File: src/rtl/phase_loader_pkg.sv
// Shared types and sizing helpers for the phase-memory loader.
// Default geometry matches the Gaussian systematization datapath.
package phase_loader_pkg;

  localparam int DEF_N = 4;
  localparam int DEF_M = 2;
  localparam int DEF_L = 8;
  localparam int DEF_K = 16;

  localparam int ELEM_W = $clog2(DEF_M);
  localparam int WORDS  = DEF_L * DEF_K / DEF_N;
  localparam int BLOCKS = DEF_K / DEF_N;

  typedef enum logic [1:0] {
    S_IDLE = 2'd0,
    S_LOAD = 2'd1,
    S_KICK = 2'd2,
    S_RUN  = 2'd3
  } state_e;

  // Lowest bit of element slot j inside a packed word of ew-bit elements.
  function automatic int slot_lsb(input int j, input int ew);
    return j * ew;
  endfunction

  // Counter width that stays at least one bit for degenerate sizes.
  function automatic int cnt_w(input int n);
    return (n > 1) ? $clog2(n) : 1;
  endfunction

endpackage

File: src/rtl/phase_loader_elem_packer.sv
// Serial-in / N-wide-out element packer: one element per accepted beat,
// a registered word pulse one cycle after the beat that fills slot N-1.
module elem_packer
  import phase_loader_pkg::*;
#(
  parameter int N  = DEF_N,
  parameter int EW = ELEM_W
) (
  input  logic            clk,
  input  logic            rst,
  input  logic            clr_i,
  input  logic            beat_vld_i,
  input  logic [EW-1:0]   beat_dat_i,
  output logic            elem_last_o,
  output logic            word_vld_o,
  output logic [N*EW-1:0] word_dat_o
);

  localparam int CW = cnt_w(N);

  logic [CW-1:0]   elem_cnt_q;
  logic [N*EW-1:0] pack_q;
  logic [N*EW-1:0] pack_d;
  logic [N*EW-1:0] word_q;
  logic            word_vld_q;

  assign elem_last_o = (elem_cnt_q == CW'(N - 1));
  assign word_vld_o  = word_vld_q;
  assign word_dat_o  = word_q;

  always_comb begin
    pack_d = pack_q;
    for (int j = 0; j < N; j++) begin
      if (elem_cnt_q == CW'(j)) begin
        pack_d[slot_lsb(j, EW) +: EW] = beat_dat_i;
      end
    end
  end

  always_ff @(posedge clk) begin
    if (rst) begin
      elem_cnt_q <= '0;
      pack_q     <= '0;
      word_q     <= '0;
      word_vld_q <= 1'b0;
    end else begin
      word_vld_q <= 1'b0;
      if (clr_i) begin
        elem_cnt_q <= '0;
        pack_q     <= '0;
      end else if (beat_vld_i) begin
        if (elem_last_o) begin
          // Word complete: hand it out and start the next one from empty.
          elem_cnt_q <= '0;
          pack_q     <= '0;
          word_q     <= pack_d;
          word_vld_q <= 1'b1;
        end else begin
          elem_cnt_q <= elem_cnt_q + CW'(1);
          pack_q     <= pack_d;
        end
      end
    end
  end

endmodule

File: src/rtl/phase_loader.sv
// Streams an L x K matrix into phase memory, kicks the phase engine and
// reports done/fail; one load-and-run transaction per accepted go pulse.
module phase_loader
  import phase_loader_pkg::*;
#(
  parameter int N = DEF_N,
  parameter int M = DEF_M,
  parameter int L = DEF_L,
  parameter int K = DEF_K,
  localparam int EW   = $clog2(M),
  localparam int WRDS = L * K / N,
  localparam int BW   = $clog2(K / N + 1),
  localparam int AW   = cnt_w(WRDS)
) (
  input  logic            clk,
  input  logic            rst,
  input  logic            go,
  input  logic [BW-1:0]   cfg_start_block,
  input  logic            cfg_last_phase,
  input  logic            in_valid,
  output logic            in_ready,
  input  logic [EW-1:0]   in_data,
  output logic            wr_en,
  output logic [AW-1:0]   wr_addr,
  output logic [N*EW-1:0] data_in,
  output logic            ph_start,
  output logic [BW-1:0]   ph_start_block,
  output logic            ph_last_phase,
  input  logic            ph_done,
  input  logic            ph_fail,
  output logic            busy,
  output logic            done,
  output logic            fail
);

  localparam int WC_W = $clog2(WRDS + 1);

  state_e          state_q;
  logic            in_ready_q;
  logic [WC_W-1:0] word_cnt_q;
  logic [AW-1:0]   wr_addr_q;
  logic            ph_start_q;
  logic [BW-1:0]   start_block_q;
  logic            last_phase_q;
  logic            done_q;
  logic            fail_q;

  logic beat_acc;
  logic elem_last;
  logic pack_clr;
  logic final_beat;

  assign beat_acc   = in_valid && in_ready_q;
  assign pack_clr   = (state_q == S_IDLE) && go;
  assign final_beat = beat_acc && elem_last && (word_cnt_q == WC_W'(WRDS - 1));

  elem_packer #(
    .N  (N),
    .EW (EW)
  ) u_packer (
    .clk         (clk),
    .rst         (rst),
    .clr_i       (pack_clr),
    .beat_vld_i  (beat_acc),
    .beat_dat_i  (in_data),
    .elem_last_o (elem_last),
    .word_vld_o  (wr_en),
    .word_dat_o  (data_in)
  );

  assign in_ready       = in_ready_q;
  assign wr_addr        = wr_addr_q;
  assign ph_start       = ph_start_q;
  assign ph_start_block = start_block_q;
  assign ph_last_phase  = last_phase_q;
  assign busy           = (state_q != S_IDLE);
  assign done           = done_q;
  assign fail           = fail_q;

  always_ff @(posedge clk) begin
    if (rst) begin
      state_q       <= S_IDLE;
      in_ready_q    <= 1'b0;
      word_cnt_q    <= '0;
      wr_addr_q     <= '0;
      ph_start_q    <= 1'b0;
      start_block_q <= '0;
      last_phase_q  <= 1'b0;
      done_q        <= 1'b0;
      fail_q        <= 1'b0;
    end else begin
      ph_start_q <= 1'b0;
      done_q     <= 1'b0;
      fail_q     <= 1'b0;
      case (state_q)
        S_IDLE: begin
          in_ready_q <= 1'b0;
          if (go) begin
            start_block_q <= cfg_start_block;
            last_phase_q  <= cfg_last_phase;
            word_cnt_q    <= '0;
            state_q       <= S_LOAD;
          end
        end
        S_LOAD: begin
          // word_cnt reaching WRDS means the final write is on the bus now.
          if (word_cnt_q == WC_W'(WRDS)) begin
            in_ready_q <= 1'b0;
            ph_start_q <= 1'b1;
            state_q    <= S_KICK;
          end else begin
            in_ready_q <= !final_beat;
            if (beat_acc && elem_last) begin
              wr_addr_q  <= word_cnt_q[AW-1:0];
              word_cnt_q <= word_cnt_q + WC_W'(1);
            end
          end
        end
        S_KICK: begin
          state_q <= S_RUN;
        end
        S_RUN: begin
          if (ph_fail) begin
            fail_q  <= 1'b1;
            state_q <= S_IDLE;
          end else if (ph_done) begin
            done_q  <= 1'b1;
            state_q <= S_IDLE;
          end
        end
        default: state_q <= S_IDLE;
      endcase
    end
  end

endmodule

File: config.mk
export PLATFORM = asap7
export DESIGN_NAME = phase_loader
export DESIGN_NICKNAME = d
export VERILOG_FILES = /design/src/rtl/phase_loader_pkg.sv /design/src/rtl/phase_loader_elem_packer.sv /design/src/rtl/phase_loader.sv
export SDC_FILE = /design/constraint.sdc
export NUM_CORES = 1
export LEC_CHECK = 0
export BUFFER_PORTS_ARGS = -buffer_cell BUFx2_ASAP7_75t_R
export CORE_MARGIN = 2.5
export CORE_UTILIZATION = 39
export CORNER = TC
export DETAILED_ROUTE_END_ITERATION = 12
export GPL_TIMING_DRIVEN = 0
export PLACE_DENSITY = 0.67
export SLEW_MARGIN = 20
export SYNTH_ARGS = -nofsm -noshare
export SYNTH_HDL_FRONTEND = slang
export SYNTH_HIERARCHICAL = 1
export SYNTH_MINIMUM_KEEP_SIZE = 0
export SYNTH_SLANG_ARGS = --single-unit
export TNS_END_PERCENT = 20
File: constraint.sdc
# times in ps, capacitances in fF
create_clock -name clk -period 300 [get_ports clk]
set_input_delay 15 -clock clk [delete_from_list [all_inputs] [get_ports clk]]
set_output_delay 15 -clock clk [all_outputs]
set_load 1 [all_outputs]
==> impl_metrics.py <==
metrics = {
    "sta": {
        "setup_repair_after_global_routing_missed_its_margin": "false",
        "final.setup.tns_ps": 0,
        "max_slew.worst_pin.slew_ps": 72.7,
        "final_hold_viol_count": 0,
        "max_slew_violation_total_from_the_final_report": 0,
        "maxSlewHeadroom_pct": 77.3,
        "setup_viol_count_final": 0,
        "skew_ps": 3.95,
        "min_period_over_period_pct": 95.8,
        "post-route-min-period_ps": 288,
        "fmaxAchievable_mhz": 3480,
    },
    "detailed_routing": {
        "detailroute.wirelength.m4_um": 70,
        "drt_iter0_drc": 51,
        "firstDrtPassIters": 3,
        "detail_route.wirelength.m2_um": 187,
        "route.antenna.remaining_nets": 0,
        "wire_per_inst_um": 1.62,
        "routed-wl-m3_um": 180,
        "via_count": 1683,
        "viasPerCell": 6.08,
        "postRouteWirelength_um": 448,
        "drt_drc_violations_left": 0,
    },
    "logic_synthesis": {
        "cell_area_synth_um2": 22.4,
        "synth_area_leader_cell": "DFFHQNx1",
        "syn-num-nets": 193,
        "synth.ff_latch_count": 31,
        "synth_warnings": 33,
        "synth-seq-area-share_pct": 40.4,
        "post_synth.cell_area_avg_um2": 0.123,
        "synthDistinctLibCells": 29,
        "synth_cells": 182,
        "synth_top_cell_area_share_pct": 40.4,
        "largest_cells_by_area_after_synthesis": "DFFHQNx1, OA211x2, INVx1",
    },
    "floorplanning": {
        "ios": 30,
        "die_y_um": 12.6,
        "rows": 27,
        "floorplan.initialDensity_pct": 40.9,
        "floorplan.die.width_um": 12.6,
        "floorplan.core_area_um2": 54.7,
        "dieArea_um2": 158,
    },
    "cells_and_area": {
        "antenna-diode-count": 0,
        "sequential_cell_area_um2": 9.04,
        "flow.area_growth_from_synthesis_pct": 21.2,
        "filler_cell_count": 319,
        "multi_input_comb_area_um2": 10.5,
        "post-route-util_pct": 49.5,
        "nNetsFinal": 234,
        "final_cell_count_no_fill": 277,
        "fin_area_um2": 27.1,
        "layout-drive-gt1-share_pct": 40.8,
    },
    "cts": {
        "clk_pin_slew_worst_paths_ps": 30,
        "worst_skew_pair.late_latency_ps": 51,
        "cts_inserted_buffers": 5,
        "cts_buffer_depth": 2,
        "root_buffer": "BUFx2",
        "cts_resized": 0,
        "tritoncts_clock_tree": "built",
        "clock_sink_total": 31,
        "cts_hold_buffers": 5,
        "cts-htree-levels": 2,
        "post-cts-setup-buffer-count": 0,
    },
    "setup_path": {
        "rr_endpoint": "u_packer/word_dat_o[0]$_SDFFE_PP0P_",
        "r2r_slack_ps": 12,
        "worstSetupPathType": "reg -> reg",
        "worst_ep_arrival_time_ps": 326,
        "type_of_destination_of_the_critical_path": "flop",
        "r2r_start": "state_q[0]$_SDFFE_PP0P_",
        "worstSetupStartpointType": "flop",
        "crit_required_ps": 339,
        "r2r_cells": 7,
        "worstPathMaxFanout": 8,
    },
    "pwr": {
        "worst_ir_drop_vdd_mv": 1.82,
        "clkPwrFrac_pct": 34.8,
        "comb_power_share_pct": 9.4,
        "netSwitchingFraction_pct": 23.8,
        "internal_power_uw": 171,
        "leakage_nw": 26.2,
        "power_per_cell_area_mw_per_mm2": 8270,
        "power_frac_seq_pct": 55.8,
        "p_switching_uw": 53.3,
        "finalPower_uw": 224,
    },
    "outcome": {
        "status": "completed",
    },
    "min_path": {
        "hold_path.class": "in -> reg",
        "hold_start": "rst",
        "hold_end": "u_packer/word_vld_o$_SDFF_PP0_",
        "worst_hold_path.num_cells": 4,
    },
    "placed_design": {
        "placed_area_um2": 26.1,
        "gp_routability_congestion": 0.516,
        "hpwlAfterDp_um": 341,
        "dpl_cells": 265,
        "place.port_buffers": 29,
    },
    "global_route": {
        "first_global_vias": 1511,
        "grt-ovfl-total": 0,
        "total_routing_usage_reported_by_global_routing_pct": 3.39,
        "largest_net_degree_at_the_start_of_global_routing": 11,
        "grt_first_pass_wirelength_um": 715,
    },
    "flow_run": {
        "max_cap_viol_count": 0,
    },
}
## cell families after synthesis
family          Yosys count  synth area share (%)
flops                    31                  40.4
simple gates             56                  24.5
buf+inv                  51                  12.8
compound gates           44                  22.2
## critical path, cell delays in order (launching register included)
cell,delay [ps]
DFFHQNx1,81
NAND2x2,30
OR2x2,30
INVx1,25
OR4x1,46
BUFx6f,23
NAND2x1,11
OA211x2,27
## synth_stat cells
cell       n
AND3x1     7
BUFx2      1
DFFHQNx1  31
AND4x1     4
OR4x1      2
AO32x1     1
OR5x1      4
OA21x2     8
NAND3x1    1
BUFx4f     1
INVx2      3
AND5x1     4
AO33x2     1
OA211x2   17
BUFx6f     4
NOR3x1     1
NAND2x2    1
AO21x1    12
OR3x1     10
OR2x2      2
AND2x2     5
NOR2x1     8
INVx1     40
AND4x2     2
AO211x2    2
AO221x2    1
AOI21x1    2
BUFx3      2
NAND2x1    5
## area by class of cell
type / count / share of cell area [%]
Multi-Input combinational cell: 100 / 38.6
Sequential cell: 31 / 33.4
Timing Repair Buffer: 34 / 9.14
Inverter: 43 / 7.10
Tap cell: 54 / 5.81
Buffer: 8 / 3.50
Clock buffer: 7 / 2.53
## worst max path at each step
stage	end	startpoint	depth (start not counted)
after floorplan	u_packer/word_dat_o[1]$_SDFFE_PP0P_	state_q[0]$_SDFFE_PP0P_	7
after global placement	u_packer/word_dat_o[0]$_SDFFE_PP0P_	state_q[0]$_SDFFE_PP0P_	7
after detailed placement	u_packer/word_dat_o[1]$_SDFFE_PP0P_	state_q[0]$_SDFFE_PP0P_	7
after CTS	u_packer/word_dat_o[1]$_SDFFE_PP0P_	state_q[0]$_SDFFE_PP0P_	7
after global routing	u_packer/word_dat_o[0]$_SDFFE_PP0P_	state_q[0]$_SDFFE_PP0P_	7
final	u_packer/word_dat_o[0]$_SDFFE_PP0P_	state_q[0]$_SDFFE_PP0P_	7
## sequential cells by signal, summed over array words and instances (netlist names)
register             count
ph_last_phase            1
u_packer/pack_q          3
state_q                  2
done                     1
fail                     1
wr_addr                  5
in_ready                 1
u_packer/word_vld_o      1
ph_start_block           3
ph_start                 1
u_packer/word_dat_o      4
word_cnt_q               6
u_packer/elem_cnt_q      2
## power by group through the flow
stage	combinational (mW)	clock, mW	sequential [mW]
floorplan	0.0134	0	0.130
global route	0.0223	0.0822	0.125
finish	0.0210	0.0781	0.125
global placement	0.0201	0	0.130
detailed placement	0.0200	0	0.130
CTS	0.0211	0.0790	0.125
## routing by layer
layer  vias up  track usage (%)  share of wire, %
M1         704                -                 -
M3          84             5.36                40
M7           -                0                 0
M6           0                0                 0
M4          14             3.00                16
M2         881             7.37                42
M5           0             1.08               2.2
## placed cells by master (no fill, tap or decap), types with 2 or more instances in the layout
| master | netlist | final |
|---|---|---|
| AO211x2 | 2 | 2 |
| DFFHQNx1 | 31 | 31 |
| BUFx2 | 1 | 40 |
| BUFx3 | 2 | 2 |
| NOR2x1 | 8 | 8 |
| AND2x2 | 5 | 5 |
| INVx1 | 40 | 40 |
| AND4x1 | 4 | 4 |
| OR4x1 | 2 | 2 |
| OR2x2 | 2 | 2 |
| NAND2x1 | 5 | 5 |
| OR3x1 | 10 | 10 |
| INVx2 | 3 | 3 |
| AO21x1 | 12 | 12 |
| AND3x1 | 7 | 7 |
| OA211x2 | 17 | 17 |
| BUFx4f | 1 | 2 |
| AND4x2 | 2 | 2 |
| OA21x2 | 8 | 8 |
| BUFx6f | 4 | 4 |
| AND5x1 | 4 | 4 |
| OR5x1 | 4 | 4 |
| AOI21x1 | 2 | 2 |
## stage by stage
step / hold slack [ps] / setup slack, ps
floorplan: 17.6 / 32.3
global placement: 39.4 / 14.2
detailed placement: 38.7 / 15.1
CTS: 2.85 / 13.8
global route: 2.51 / 1.69
finish: 3.00 / 12.5
Note: power is estimated with default switching activity, not from simulation.
